===== src/rtl/lfm_phase_accum_gen.sv =====
// DDS phase/frequency accumulator producing a burst of CW or LFM pulses as sine-ROM addresses.
// Optional LFM_PHASE_DITHER_EN adds an LFSR dither below the address bits before truncation.
module lfm_phase_accum_gen #(
   parameter int PHASE_W  = 32,
   parameter int ADDR_W   = 12,
   parameter int CNT_W    = 27,
   parameter int NIMP_W   = 5,
   parameter int DITHER_W = 8
) (
   input  logic                CLK,
   input  logic                RESET_N,
   input  logic [1:0]          SIGNAL_MODE,
   input  logic [PHASE_W-1:0]  FREQ_START,
   input  logic [PHASE_W-1:0]  FREQ_STEP,
   input  logic [CNT_W-1:0]    IMP_SAMPLES,
   input  logic [CNT_W-1:0]    PERIOD_SAMPLES,
   input  logic [NIMP_W-1:0]   NUM_OF_IMP,
   input  logic                SIGN_START_GEN,
   input  logic                ABORT,
   input  logic                OUT_REG_READY,
   output logic [ADDR_W-1:0]   ROM_ADDRESS,
   output logic                SAMPLE_VALID,
   output logic                GATE,
   output logic                SIGN_START_CALC,
   output logic                SIGN_STOP_CALC,
   output logic                BUSY,
   output logic                CFG_ERR
);

   typedef enum logic [1:0] {IDLE, LOAD, RUN} state_t;

   state_t              state_reg, state_next;
   logic [1:0]          mode_reg, mode_next;
   logic [PHASE_W-1:0]  freq_start_reg, freq_start_next;
   logic [PHASE_W-1:0]  freq_step_reg, freq_step_next;
   logic [CNT_W-1:0]    imp_reg, imp_next;
   logic [CNT_W-1:0]    period_reg, period_next;
   logic [NIMP_W-1:0]   nimp_reg, nimp_next;
   logic [PHASE_W-1:0]  phase_reg, phase_next;
   logic [PHASE_W-1:0]  freq_reg, freq_next;
   logic [CNT_W-1:0]    k_reg, k_next;
   logic [NIMP_W-1:0]   pulse_reg, pulse_next;
   logic [ADDR_W-1:0]   addr_reg, addr_next;
   logic                valid_reg, valid_next;
   logic                gate_reg, gate_next;
   logic                start_calc_reg, start_calc_next;
   logic                stop_calc_reg, stop_calc_next;
   logic                busy_reg, busy_next;
   logic                cfg_err_reg, cfg_err_next;

   logic                advance;
   logic                in_pulse;
   logic                last_sample;
   logic                period_end;
   logic [ADDR_W-1:0]   pulse_addr;

`ifdef LFM_PHASE_DITHER_EN
   // Galois right-shift feedback masks for maximal-length sequences
   function automatic logic [31:0] lfsr_mask(input int w);
      case (w)
         4:       return 32'h0000_000C;
         5:       return 32'h0000_0014;
         6:       return 32'h0000_0030;
         7:       return 32'h0000_0060;
         10:      return 32'h0000_0240;
         12:      return 32'h0000_0E08;
         16:      return 32'h0000_B400;
         default: return 32'h0000_00B8;
      endcase
   endfunction

   localparam logic [DITHER_W-1:0] LFSR_MASK = DITHER_W'(lfsr_mask(DITHER_W));
   localparam int DITHER_SHIFT = PHASE_W - ADDR_W - DITHER_W;

   logic [DITHER_W-1:0] lfsr_reg;
   logic [PHASE_W-1:0]  dither_phase;

   always_ff @(posedge CLK or negedge RESET_N) begin
      if (!RESET_N)
         lfsr_reg <= DITHER_W'(1);
      else
         lfsr_reg <= (lfsr_reg >> 1) ^ (lfsr_reg[0] ? LFSR_MASK : '0);
   end

   assign dither_phase = phase_reg + (PHASE_W'(lfsr_reg) << DITHER_SHIFT);
   assign pulse_addr   = dither_phase[PHASE_W-1 -: ADDR_W];
`else
   assign pulse_addr   = phase_reg[PHASE_W-1 -: ADDR_W];
`endif

   assign advance     = !valid_reg || OUT_REG_READY;
   assign in_pulse    = k_reg < imp_reg;
   assign last_sample = (pulse_reg == nimp_reg - NIMP_W'(1)) && (k_reg == imp_reg - CNT_W'(1));
   assign period_end  = k_reg == period_reg - CNT_W'(1);

   always_comb begin
      state_next      = state_reg;
      mode_next       = mode_reg;
      freq_start_next = freq_start_reg;
      freq_step_next  = freq_step_reg;
      imp_next        = imp_reg;
      period_next     = period_reg;
      nimp_next       = nimp_reg;
      phase_next      = phase_reg;
      freq_next       = freq_reg;
      k_next          = k_reg;
      pulse_next      = pulse_reg;
      addr_next       = addr_reg;
      valid_next      = valid_reg;
      gate_next       = gate_reg;
      start_calc_next = start_calc_reg;
      stop_calc_next  = stop_calc_reg;
      busy_next       = busy_reg;
      cfg_err_next    = 1'b0;

      if (ABORT) begin
         state_next      = IDLE;
         mode_next       = '0;
         freq_start_next = '0;
         freq_step_next  = '0;
         imp_next        = '0;
         period_next     = '0;
         nimp_next       = '0;
         phase_next      = '0;
         freq_next       = '0;
         k_next          = '0;
         pulse_next      = '0;
         addr_next       = '0;
         valid_next      = 1'b0;
         gate_next       = 1'b0;
         start_calc_next = 1'b0;
         stop_calc_next  = 1'b0;
         busy_next       = 1'b0;
      end else begin
         case (state_reg)
            IDLE: begin
               if (SIGN_START_GEN) begin
                  mode_next       = SIGNAL_MODE;
                  freq_start_next = FREQ_START;
                  freq_step_next  = FREQ_STEP;
                  imp_next        = IMP_SAMPLES;
                  period_next     = (PERIOD_SAMPLES > IMP_SAMPLES) ? PERIOD_SAMPLES : IMP_SAMPLES;
                  nimp_next       = NUM_OF_IMP;
                  if (IMP_SAMPLES == '0 || NUM_OF_IMP == '0) begin
                     cfg_err_next = 1'b1;
                  end else begin
                     state_next = LOAD;
                     busy_next  = 1'b1;
                  end
               end
            end
            LOAD: begin
               phase_next = '0;
               freq_next  = freq_start_reg;
               k_next     = '0;
               pulse_next = '0;
               state_next = RUN;
            end
            RUN: begin
               if (advance) begin
                  if (valid_reg && stop_calc_reg) begin
                     // final sample has just been accepted
                     state_next      = IDLE;
                     addr_next       = '0;
                     valid_next      = 1'b0;
                     gate_next       = 1'b0;
                     start_calc_next = 1'b0;
                     stop_calc_next  = 1'b0;
                     busy_next       = 1'b0;
                  end else begin
                     valid_next      = 1'b1;
                     gate_next       = in_pulse;
                     addr_next       = in_pulse ? pulse_addr : '0;
                     start_calc_next = (pulse_reg == '0) && (k_reg == '0);
                     stop_calc_next  = last_sample;
                     if (in_pulse) begin
                        phase_next = phase_reg + freq_reg;
                        case (mode_reg)
                           2'd1:    freq_next = freq_reg + freq_step_reg;
                           2'd2:    freq_next = freq_reg - freq_step_reg;
                           2'd3:    freq_next = (k_reg < (imp_reg >> 1)) ? freq_reg + freq_step_reg
                                                                         : freq_reg - freq_step_reg;
                           default: freq_next = freq_reg;
                        endcase
                     end
                     // each pulse restarts phase and frequency coherently
                     if (period_end) begin
                        k_next     = '0;
                        phase_next = '0;
                        freq_next  = freq_start_reg;
                        pulse_next = pulse_reg + NIMP_W'(1);
                     end else begin
                        k_next = k_reg + CNT_W'(1);
                     end
                  end
               end
            end
            default: state_next = IDLE;
         endcase
      end
   end

   always_ff @(posedge CLK or negedge RESET_N) begin
      if (!RESET_N) begin
         state_reg      <= IDLE;
         mode_reg       <= '0;
         freq_start_reg <= '0;
         freq_step_reg  <= '0;
         imp_reg        <= '0;
         period_reg     <= '0;
         nimp_reg       <= '0;
         phase_reg      <= '0;
         freq_reg       <= '0;
         k_reg          <= '0;
         pulse_reg      <= '0;
         addr_reg       <= '0;
         valid_reg      <= 1'b0;
         gate_reg       <= 1'b0;
         start_calc_reg <= 1'b0;
         stop_calc_reg  <= 1'b0;
         busy_reg       <= 1'b0;
         cfg_err_reg    <= 1'b0;
      end else begin
         state_reg      <= state_next;
         mode_reg       <= mode_next;
         freq_start_reg <= freq_start_next;
         freq_step_reg  <= freq_step_next;
         imp_reg        <= imp_next;
         period_reg     <= period_next;
         nimp_reg       <= nimp_next;
         phase_reg      <= phase_next;
         freq_reg       <= freq_next;
         k_reg          <= k_next;
         pulse_reg      <= pulse_next;
         addr_reg       <= addr_next;
         valid_reg      <= valid_next;
         gate_reg       <= gate_next;
         start_calc_reg <= start_calc_next;
         stop_calc_reg  <= stop_calc_next;
         busy_reg       <= busy_next;
         cfg_err_reg    <= cfg_err_next;
      end
   end

   assign ROM_ADDRESS     = addr_reg;
   assign SAMPLE_VALID    = valid_reg;
   assign GATE            = gate_reg;
   assign SIGN_START_CALC = start_calc_reg;
   assign SIGN_STOP_CALC  = stop_calc_reg;
   assign BUSY            = busy_reg;
   assign CFG_ERR         = cfg_err_reg;

endmodule


===== config.mk =====
export PLATFORM = ihp-sg13g2
export DESIGN_NAME = lfm_phase_accum_gen
export DESIGN_NICKNAME = d
export VERILOG_FILES = /design/src/rtl/lfm_phase_accum_gen.sv
export SDC_FILE = /design/constraint.sdc
export NUM_CORES = 1
export LEC_CHECK = 0
export ABC_CLOCK_PERIOD_IN_PS = 3500
export BUFFER_PORTS_ARGS = -buffer_cell sg13g2_buf_2
export CAP_MARGIN = 25
export CORE_MARGIN = 20
export CORE_UTILIZATION = 55
export CTS_CLUSTER_DIAMETER = 100
export DETAILED_ROUTE_END_ITERATION = 8
export PLACE_DENSITY = 0.74
export SYNTH_ARGS = -nofsm -noshare
export SYNTH_HDL_FRONTEND = slang
export SYNTH_SLANG_ARGS = --single-unit

===== constraint.sdc =====
create_clock -name CLK -period 3.5 [get_ports CLK]
set_clock_uncertainty 0.1 [all_clocks]
set_input_delay 0 -clock CLK [delete_from_list [all_inputs] [get_ports CLK]]
set_output_delay 0 -clock CLK [all_outputs]
set_load 0.005 [all_outputs]

==> results of run 1 <==
-- routing by layer --
layer	routed length [microns]	global-route usage, %	part of all wire (%)
Metal3	37500	19.8	45
Metal4	4790	0.381	5.7
Metal5	87	0	0.10
Metal2	41300	30.4	49
-- critical path: cells and delay by family, from the launching register on --
family	cells	cell delay [ns]
and+or+nand+nor	9	2.12
DFF	1	0.24
muxes	1	0.22
AOI/OAI and AO/OA	2	0.21
buffers and inverters	1	0.18
-- placed cells by master (no fill, tap or decap), types with 36 or more instances in the layout --
cell type / count
a21o_1: 89
a21oi_1: 164
a221oi_1: 48
a22oi_1: 165
and2_1: 72
buf_1: 219
buf_2: 153
dfrbpq_1: 241
dlygate4sd3_1: 129
inv_1: 234
mux2_1: 50
nand2_1: 196
nand2b_1: 76
nand3_1: 66
nand4_1: 45
nor2_1: 212
nor2b_1: 66
nor3_1: 84
nor4_1: 66
o21ai_1: 241
or2_1: 36
xnor2_1: 97
xor2_1: 58
-- layout make-up --
class                           instances  area [sq um]  share of cell area, %
Multi-Input combinational cell       1921         19500                   49.5
Sequential cell                       241         11800                   30.0
Timing Repair Buffer                  501          5080                   12.9
Clock buffer                           41          1660                   4.23
Inverter                              234          1280                   3.25
Clock inverter                          3          23.6                 0.0599
-- metrics by stage --
step	instance area, sq um	setup slack, ns	utilization [%]	std cells	power (mW)
final	39400	0.294	62.0	2941	8.28
after global routing	39400	0.137	62.0	2941	8.57
after CTS	39400	0.353	62.0	2941	8.24
after detailed placement	35600	0.418	56.0	2768	5.80
after global placement	35600	0.552	56.0	2768	5.74
after floorplan	35700	1.02	-	2740	5.41
-- power by group through the flow --
stage	Combinational (mW)	Sequential, mW	Clock (mW)
after global routing	1.92	4.17	2.48
after CTS	1.72	4.15	2.37
after floorplan	1.37	4.04	0
after detailed placement	1.62	4.18	0
after global placement	1.57	4.18	0
final	1.76	4.16	2.36
-- how the worst min path moves through the flow --
stage | from | endpoint | slack (ns) | cells after the start
finish | RESET_N | k_reg[20] | 0.04 | 2
global route | RESET_N | k_reg[20] | 0.04 | 2
CTS | RESET_N | k_reg[20] | 0.03 | 2
detailed placement | FREQ_START[29] | freq_start_reg[29] | 0.09 | 3
global placement | FREQ_START[9] | freq_start_reg[9] | 0.09 | 3
floorplan | RESET_N | BUSY | -0.003 | 0
-- cell families after synthesis --
| kind of cell | Yosys count | share of synthesized area, % |
|---|---|---|
| compound gates | 709 | 20.5 |
| flops | 241 | 33.1 |
| mux | 50 | 2.54 |
| buf+inv | 578 | 12.4 |
| xor+xnor | 155 | 6.30 |
| simple gates | 1007 | 25.2 |
-- timing repair --
action | 4_1_cts | 5_1_grt
resized for setup | 0 | 0
endpoints found under the hold margin | 129 | 0
hold buffers | 129 | 0
setup buffers | 0 | 0
==> qor.csv, run 1 <==
stage;metric;value;unit
outcome;status;completed;
die;core area;63500;sq um
power;Psw;2.04;mW
drt;drt via density;6.77;
power;Int Power;6.23;mW
logic_synthesis;register area share after synthesis;33.1;%
die;Starting Density;56.3;%
timing;slew margin rel.;78.2;%
logic_synthesis;Mapped Cells;2740;
min_path;HP Class;in2async;
global_route;Total GRT Usage;12.4;%
placed_design;RD Place Congestion;0.515;
drt;final wirelength;83.7;mm
critical_path;Crit. Startpoint;period_reg[1];
power;Comb power frac;21.2;%
global_route;pin count of the biggest net entering global routing;9;
logic_synthesis;Synth Cell Area;35700;sq um
timing;Final Hold Fails;0;
critical_path;Critical Path Max Stage Delay;0.31;ns
power;Flop pwr share;50.2;%
cells_and_area;diode count;0;
clock_tree;TritonCTS clock tree;done;
cells_and_area;share of layout cells above drive strength 1;7.45;%
logic_synthesis;Seq cells post-synth;241;
timing;Setup Viol. Count Final;0;
drt;DRC viols;0;
logic_synthesis;Synthesized Nets;2870;
timing;pins over their fanout limit;0;
drt;DRT Pass-1 Iters;5;
critical_path;Worst path slowest cell;nand4_1;
critical_path;reg2reg path depth;13;
logic_synthesis;Avg Cell Area, Syn;13.0;sq um
critical_path;CP Capture Point;freq_reg[12];
cells_and_area;# nets final;3069;
clock_tree;clk buf depth;3;
clock_tree;Clk pin slew, worst setup/hold paths;0.03;ns
critical_path;Cell Chain, Critical Path;nor4_2 > nand4_1 > nor4_2 > mux2_1 > or4_1 > or4_1 > nor4_2 > nor2_2 > o21ai_1 > nand2_2 > or2_1 > buf_1 > o21ai_1;
placed_design;IO Port Bufs;147;
critical_path;CP Class;reg2reg;
die;Die X;295;microns
cells_and_area;area delta synth->final;10.2;%
power;peak supply drop;0.0114;V
power;clock power share;28.6;%
power;Pwr Density;210;nW/um^2
die;# rows;66;
critical_path;RR Startpoint;period_reg[1];
power;Leak;1750;nW
drt;wire per inst;28.5;microns
drt;vias post-DR;19900;
clock_tree;Clock Sink Count;241;
logic_synthesis;Synth area leaders;dfrbpq_1 33%, o21ai_1 6.1%, a22oi_1 5.0%;
placed_design;HPWL after DPL;65.4;mm
critical_path;CP Capture Type;flop;
logic_synthesis;ys flop type;dfrbpq_1;
critical_path;CP Launch Type;flop;
timing;Max Fclk;312;MHz
clock_tree;root buffer cell;buf_8;
drt;Post-DRT Antenna Nets;0;
critical_path;critical path fanouts, max;8;
cells_and_area;FILL cells;3304;
global_route;grt total ovfl;0;
die;n_taps;0;
critical_path;Crit path top cell by count;nor4_2;
logic_synthesis;most instantiated cells after synthesis;241 x dfrbpq_1, 241 x o21ai_1, 233 x inv_1;
global_route;antenna violations before repair;0;
global_route;number of global-route vias before repair;19200;
die;Die ar.;86900;sq um
die;IO Pins;148;
timing;fin crit share;91.6;%
timing;fin. max-slew vios;0;
clock_tree;Clock Latency Late Sink;0.30;ns
logic_synthesis;post-synth cell types;39;
critical_path;r2r endpoint;freq_reg[12];
timing;RSZ-0062 raised after global routing;false;
global_route;first-pass GRT wire length;129;mm
timing;Final min period;3.21;ns
power;sw frac;24.7;%
clock_tree;CTS Buf Count;40;
timing;Hold WS;0.0435;ns
drt;initial drt markers;1180;
die;Die Height;295;microns
job;Max Cap Viol;0;
critical_path;setup slack, reg-to-reg;0.29;ns
critical_path;critical path data required time;3.56;ns
clock_tree;H-tree levels;3;
timing;worst-margin pin slew;0.546;ns
logic_synthesis;post-synth top area share;33.1;%
logic_synthesis;Synth area leader;dfrbpq_1;
logic_synthesis;Ys Warns;1;
timing;TNS Setup;0;ns
critical_path;CP arrival;3.27;ns
(Power assumes the default switching activity.)
==> inputs of run 2 (changes only) <==
--- a/config.mk
+++ b/config.mk
@@ -9,10 +9,8 @@
 export BUFFER_PORTS_ARGS = -buffer_cell sg13g2_buf_2
 export CAP_MARGIN = 25
 export CORE_MARGIN = 20
-export CORE_UTILIZATION = 55
-export CTS_CLUSTER_DIAMETER = 100
+export CORE_UTILIZATION = 40
 export DETAILED_ROUTE_END_ITERATION = 8
-export PLACE_DENSITY = 0.74
 export SYNTH_ARGS = -nofsm -noshare
 export SYNTH_HDL_FRONTEND = slang
 export SYNTH_SLANG_ARGS = --single-unit
==> run 2 against run 1 <==
Against the previous run:
- sequential share of layout area down 0.20 points
- design area is 0.66% higher
- global-route usage fell by 2.7 points
- first-iteration DRC count rose by 23%
- critical path depth fell by 1
- power increased by 3.7%
- combinational power is essentially flat
- critical endpoint is now phase_reg[31]
==> qor.csv, run 2 (same netlist as run 1, synthesis figures left out) <==
stage;metric;value;unit;change
drt;drt via density;6.79;;was 6.77
cells_and_area;diode count;0;;unchanged
die;IO Pins;148;;unchanged
clock_tree;Resized Gates After CTS;0;;unchanged
drt;vias post-DR;20000;;was 19900
drt;initial drt markers;1457;;was 1180
clock_tree;clk buf depth;3;;unchanged
die;n_taps;0;;unchanged
clock_tree;TritonCTS clock tree;done;;unchanged
critical_path;reg2reg path depth;12;;was 13
drt;DRT Pass-1 Iters;5;;unchanged
die;Starting Density;40.6;%;was 56.3%
critical_path;setup slack, reg-to-reg;0.27;ns;was 0.29 ns
die;Die Height;339;microns;was 295 microns
placed_design;IO Port Bufs;147;;unchanged
placed_design;dpl cell area;35600;sq um;about the same
power;peak supply drop;0.00525;V;was 0.0114 V
job;Max Cap Viol;0;;unchanged
global_route;number of global-route vias before repair;19700;;was 19200
drt;Post-DRT Antenna Nets;0;;unchanged
cells_and_area;area occupied by multi-input gates;19500;sq um;unchanged
clock_tree;Clock Sink Count;241;;unchanged
timing;pins over their fanout limit;0;;unchanged
timing;fin. max-slew vios;0;;unchanged
placed_design;HPWL after DPL;69.3;mm;was 65.4 mm
die;Die ar.;115000;sq um;was 86900 sq um
timing;Max Fclk;310;MHz;was 312 MHz
timing;Final min period;3.23;ns;was 3.21 ns
cells_and_area;fin area;39600;sq um;was 39400 sq um
critical_path;critical path fanouts, max;8;;unchanged
critical_path;CP Capture Type;flop;;unchanged
timing;Setup Viol. Count Final;0;;unchanged
timing;fin crit share;92.3;%;was 91.6%
critical_path;r2r endpoint;phase_reg[31];;was freq_reg[12]
drt;wire per inst;29.8;microns;was 28.5 microns
clock_tree;Clk pin slew, worst setup/hold paths;0.02;ns;was 0.03 ns
power;Pwr Density;217;nW/um^2;was 210 nW/um^2
die;# rows;78;;was 66
outcome;status;completed;;unchanged
timing;slew margin rel.;69.0;%;was 78.2%
placed_design;RD Place Congestion;0.516;;was 0.515
drt;DRC viols;0;;unchanged
timing;Hold WS;0.0698;ns;was 0.0435 ns
global_route;grt total ovfl;0;;unchanged
power;Leak;3240;nW;was 1750 nW
critical_path;CP Class;reg2reg;;unchanged
placed_design;dpl ws;0.309;ns;was 0.418 ns
critical_path;CP Capture Point;phase_reg[31];;was freq_reg[12]
cells_and_area;share of layout cells above drive strength 1;7.59;%;was 7.45%
clock_tree;root buffer cell;buf_16;;was buf_8
critical_path;CP Launch Type;flop;;unchanged
clock_tree;CTS Buf Count;40;;unchanged
die;core area;88000;sq um;was 63500 sq um
global_route;antenna violations before repair;0;;unchanged
cells_and_area;FILL cells;5355;;was 3304
cells_and_area;most frequent cells in the layout;241 x dfrbpq_1, 241 x o21ai_1, 234 x inv_1, 212 x nor2_1, 212 x buf_1;;was 241 x dfrbpq_1, 241 x o21ai_1, 234 x inv_1, 219 x buf_1, 212 x nor2_1
cells_and_area;area delta synth->final;10.9;%;was 10.2%
global_route;pin count of the biggest net entering global routing;9;;unchanged
global_route;first-pass GRT wire length;134;mm;was 129 mm
timing;post-route setup slack;0.269;ns;was 0.294 ns
critical_path;critical path data required time;3.53;ns;was 3.56 ns
min_path;HP Class;in2async;;unchanged
critical_path;RR Startpoint;period_reg[1];;unchanged
critical_path;Crit. Startpoint;period_reg[1];;unchanged
die;Die X;339;microns;was 295 microns
critical_path;CP arrival;3.26;ns;was 3.27 ns
cells_and_area;Sequential Area;11800;sq um;unchanged
timing;Final Hold Fails;0;;unchanged
global_route;Total GRT Usage;9.66;%;was 12.4%
clock_tree;Clock Latency Late Sink;0.27;ns;was 0.30 ns
clock_tree;H-tree levels;3;;unchanged
timing;TNS Setup;0;ns;unchanged
timing;worst-margin pin slew;0.778;ns;was 0.546 ns
timing;RSZ-0062 raised after global routing;false;;unchanged
drt;final wirelength;87.5;mm;was 83.7 mm
cells_and_area;# nets final;3069;;unchanged
[run 2: changes by cell type in the layout (fill, tap and decap cells not counted), sizes merged]
cell | previous run | this run
buf | 413 | 412
dlygate4sd3 | 129 | 131
inv | 237 | 235
[run 2: final cells by class]
cell class | instances | share of cell area (%)
Inverter | 234 | 3.23
Multi-Input combinational cell | 1921 | 49.2
Timing Repair Buffer | 501 | 12.9
Clock buffer | 42 | 4.81
Clock inverter | 1 | 0.0137
Sequential cell | 241 | 29.8
[run 2: worst min-delay path by stage]
stage / slack, ns / endpoint / from
global placement: 0.08 / state_reg[1] / ABORT
detailed placement: 0.09 / state_reg[1] / ABORT
floorplan: -0.003 / BUSY / RESET_N
CTS: 0.04 / freq_reg[29] / RESET_N
global route: 0.06 / freq_reg[29] / RESET_N
finish: 0.07 / phase_reg[22] / RESET_N
[run 2: worst max-delay path, stage by stage, from the launching register on]
cell	delay [ns]
dfrbpq_1	0.24
nor4_2	0.25
nand4_1	0.33
nor4_2	0.27
mux2_1	0.22
or4_1	0.21
or4_1	0.22
nor4_2	0.26
nor2_2	0.19
buf_1	0.18
a21oi_1	0.37
nand2b_1	0.16
nand4_1	0.12
[run 2: power by group]
part / total (mW) / switching (mW) / internal [mW]
clock network: 2.64 / 0.893 / 1.75
logic: 1.78 / 1.04 / 0.737
registers: 4.16 / 0.182 / 3.98
total: 8.58 / 2.11 / 6.47
[run 2: repair_timing]
action,in CTS,in global routing
hold buffers,131,0
setup buffers,0,0
hold endpoints to repair,129,0
[run 2: routing by layer]
metal | vias up | wire length [microns] | GRT usage (%)
Metal1 | 9869 | - | -
Metal2 | 9358 | 42100 | 22.7
Metal3 | 712 | 40500 | 16.1
Metal4 | 12 | 4800 | 0.484
Metal5 | - | 58 | 0
[run 2: metrics by stage]
step	std cells	util, %	power [mW]
floorplan	2740	-	5.41
detailed placement	2766	40.4	5.84
finish	2940	45.0	8.58
global route	2940	45.0	8.90
CTS	2940	45.0	8.58
global placement	2766	40.4	5.80
==> inputs of run 3 (changes only) <==
--- a/config.mk
+++ b/config.mk
@@ -8,6 +8,7 @@
 export ABC_CLOCK_PERIOD_IN_PS = 3500
 export BUFFER_PORTS_ARGS = -buffer_cell sg13g2_buf_2
 export CAP_MARGIN = 25
+export CORE_ASPECT_RATIO = 0.9
 export CORE_MARGIN = 20
 export CORE_UTILIZATION = 40
 export DETAILED_ROUTE_END_ITERATION = 8
==> run 3 against run 2 <==
Against the previous run:
- flip-flop and latch count unchanged
- combinational power barely moved
- clock-buffer cell count is the same
- setup slack better by 0.040 ns
- design area hardly changed
- sequential power is essentially flat
- global-route usage is essentially flat
- via count shrank 0.55%
- hold slack got worse by 0.0016 ns
- power about the same
- utilization barely moved
- first-iteration DRC count decreased by 17%
- critical path type unchanged
==> qor.csv, run 3 (same netlist as run 1, synthesis figures left out) <==
stage;metric;value;unit;change
outcome;status;completed;;unchanged
critical_path;critical path fanouts, max;8;;unchanged
critical_path;Cell Chain, Critical Path;nor4_2 > nand4_1 > nor4_2 > mux2_1 > or4_1 > or4_1 > nor4_2 > nor2_1 > buf_1 > buf_1 > buf_1 > buf_1 > nor2_1 > a21oi_1 > nand2b_1 > o21ai_1;;was nor4_2 > nand4_1 > nor4_2 > mux2_1 > or4_1 > or4_1 > nor4_2 > nor2_2 > buf_1 > a21oi_1 > nand2b_1 > nand4_1
cells_and_area;FILL cells;5361;;was 5355
die;Die Height;324;microns;was 339 microns
global_route;number of global-route vias before repair;19400;;was 19700
clock_tree;TritonCTS clock tree;done;;unchanged
die;core area;87900;sq um;was 88000 sq um
timing;RSZ-0062 raised after global routing;false;;unchanged
critical_path;CP Capture Point;freq_reg[10];;was phase_reg[31]
drt;wire per inst;29.4;microns;was 29.8 microns
power;Pwr Density;217;nW/um^2;about the same
cells_and_area;final std cells w/o fill;2941;;was 2940
die;n_taps;0;;unchanged
clock_tree;H-tree levels;3;;unchanged
clock_tree;Clock Latency Late Sink;0.27;ns;about the same
critical_path;critical path data required time;3.55;ns;was 3.53 ns
timing;fin crit share;91.2;%;was 92.3%
clock_tree;root buffer cell;buf_16;;unchanged
timing;fin. max-slew vios;0;;unchanged
cells_and_area;area delta synth->final;10.8;%;was 10.9%
critical_path;top cell family by delay on the critical path;simple AND/OR/NAND/NOR gates;;unchanged
global_route;grt total ovfl;0;;unchanged
critical_path;RR Startpoint;period_reg[1];;unchanged
critical_path;CP Class;reg2reg;;unchanged
clock_tree;Clock Sink Count;241;;unchanged
die;Die ar.;115000;sq um;about the same
cells_and_area;fin util;45.0;%;about the same
cells_and_area;# nets final;3070;;was 3069
min_path;HP Class;in2reg;;was in2async
timing;pins over their fanout limit;0;;unchanged
drt;initial drt markers;1215;;was 1457
clock_tree;CTS Buf Count;40;;unchanged
critical_path;Worst path slowest cell;nor4_2;;was a21oi_1
global_route;antenna violations before repair;0;;unchanged
clock_tree;CTS Hold Buffers Added;129;;was 131
critical_path;reg2reg path depth;16;;was 12
die;# rows;74;;was 78
timing;Max Fclk;313;MHz;was 310 MHz
placed_design;IO Port Bufs;147;;unchanged
clock_tree;Post-CTS Setup Inserts;0;;unchanged
power;Leak;3240;nW;about the same
placed_design;RD Place Congestion;0.522;;was 0.516
cells_and_area;most frequent cells in the layout;241 x dfrbpq_1, 241 x o21ai_1, 234 x inv_1, 221 x buf_1, 212 x nor2_1;;was 241 x dfrbpq_1, 241 x o21ai_1, 234 x inv_1, 212 x nor2_1, 212 x buf_1
critical_path;Critical Path Max Stage Delay;0.27;ns;was 0.37 ns
global_route;Total GRT Usage;9.69;%;was 9.66%
timing;worst-margin pin slew;0.642;ns;was 0.778 ns
die;IO Pins;148;;unchanged
drt;final wirelength;86.4;mm;was 87.5 mm
timing;Final min period;3.19;ns;was 3.23 ns
critical_path;Crit path top cell by count;buf_1;;was nor4_2
drt;DRT Pass-1 Iters;5;;unchanged
cells_and_area;share of layout cells above drive strength 1;7.38;%;was 7.59%
timing;TNS Setup;0;ns;unchanged
cells_and_area;diode count;0;;unchanged
critical_path;setup slack, reg-to-reg;0.31;ns;was 0.27 ns
timing;slew margin rel.;74.4;%;was 69.0%
global_route;first-pass GRT wire length;133;mm;was 134 mm
job;Max Cap Viol;0;;unchanged
die;Starting Density;40.6;%;about the same
power;peak supply drop;0.00662;V;was 0.00525 V
critical_path;Crit path depth;16;;was 12
drt;DRC viols;0;;unchanged
critical_path;CP Capture Type;flop;;unchanged
drt;Post-DRT Antenna Nets;0;;unchanged
timing;Setup Viol. Count Final;0;;unchanged
clock_tree;Clk pin slew, worst setup/hold paths;0.03;ns;was 0.02 ns
drt;drt via density;6.75;;was 6.79
die;Die X;355;microns;was 339 microns
clock_tree;clk buf depth;3;;unchanged
critical_path;Crit. Startpoint;period_reg[1];;unchanged
critical_path;r2r endpoint;freq_reg[10];;was phase_reg[31]
drt;vias post-DR;19800;;was 20000
critical_path;CP arrival;3.24;ns;was 3.26 ns
critical_path;crit path buf inv count;4;;was 1
timing;Final Hold Fails;0;;unchanged
clock_tree;Resized Gates After CTS;0;;unchanged
placed_design;Inst Count DP;2769;;was 2766
global_route;pin count of the biggest net entering global routing;9;;unchanged
critical_path;CP Launch Type;flop;;unchanged
placed_design;HPWL after DPL;67.9;mm;was 69.3 mm
==> run 3: cell types whose count changed in the layout (fill, tap and decap cells not counted) <==
cell,previous run,this run
buf_2,156,152
buf_1,212,221
buf_4,2,0
dlygate4sd3_1,131,129
==> run 3: area by class of cell <==
cell class	instances	area, sq um	area share, %
Clock buffer	42	1910	4.81
Clock inverter	1	5.44	0.0138
Inverter	234	1280	3.23
Multi-Input combinational cell	1921	19500	49.3
Sequential cell	241	11800	29.8
Timing Repair Buffer	502	5090	12.9
==> run 3: routing by layer <==
metal,routed length [microns],share of wire (%),up-vias,GRT usage (%)
Metal1,-,-,9885,-
Metal2,43600,50,9276,24.0
Metal3,38400,44,670,15.4
Metal4,4310,5.0,11,0.297
Metal5,109,0.13,-,0.0265
==> run 3: report_power, final <==
group / internal (mW) / switching (mW)
registers: 3.98 / 0.184
logic: 0.732 / 1.03
clock network: 1.75 / 0.907
==> run 3: per-stage QoR <==
step / cell area, sq um / hold WS [ns] / setup slack (ns) / power (mW)
floorplan: 35700 / -0.00299 / 1.02 / 5.41
global placement: 35600 / 0.0915 / 0.403 / 5.78
detailed placement: 35600 / 0.0925 / 0.323 / 5.82
CTS: 39600 / 0.0112 / 0.311 / 8.56
global route: 39600 / 0.0353 / 0.0682 / 8.89
finish: 39600 / 0.0682 / 0.309 / 8.58
==> run 3: worst min-delay path by stage <==
stage / from / endpoint / slack, ns / cells after the start
2_1_floorplan: RESET_N / BUSY / -0.003 / 0
3_3_place_gp: FREQ_START[31] / freq_start_reg[31] / 0.09 / 3
3_5_place_dp: FREQ_STEP[23] / freq_step_reg[23] / 0.09 / 3
4_1_cts: OUT_REG_READY / state_reg[0] / 0.01 / 5
5_1_grt: OUT_REG_READY / state_reg[0] / 0.04 / 5
6_report: OUT_REG_READY / state_reg[0] / 0.07 / 5
==> run 3: worst reg2reg max path, delay by kind of cell, from the launching register on <==
| kind | cells | stage delay (ns) |
|---|---|---|
| compound gates | 2 | 0.09 |
| buf+inv | 4 | 0.75 |
| flops | 1 | 0.24 |
| mux | 1 | 0.22 |
| simple gates | 9 | 1.66 |
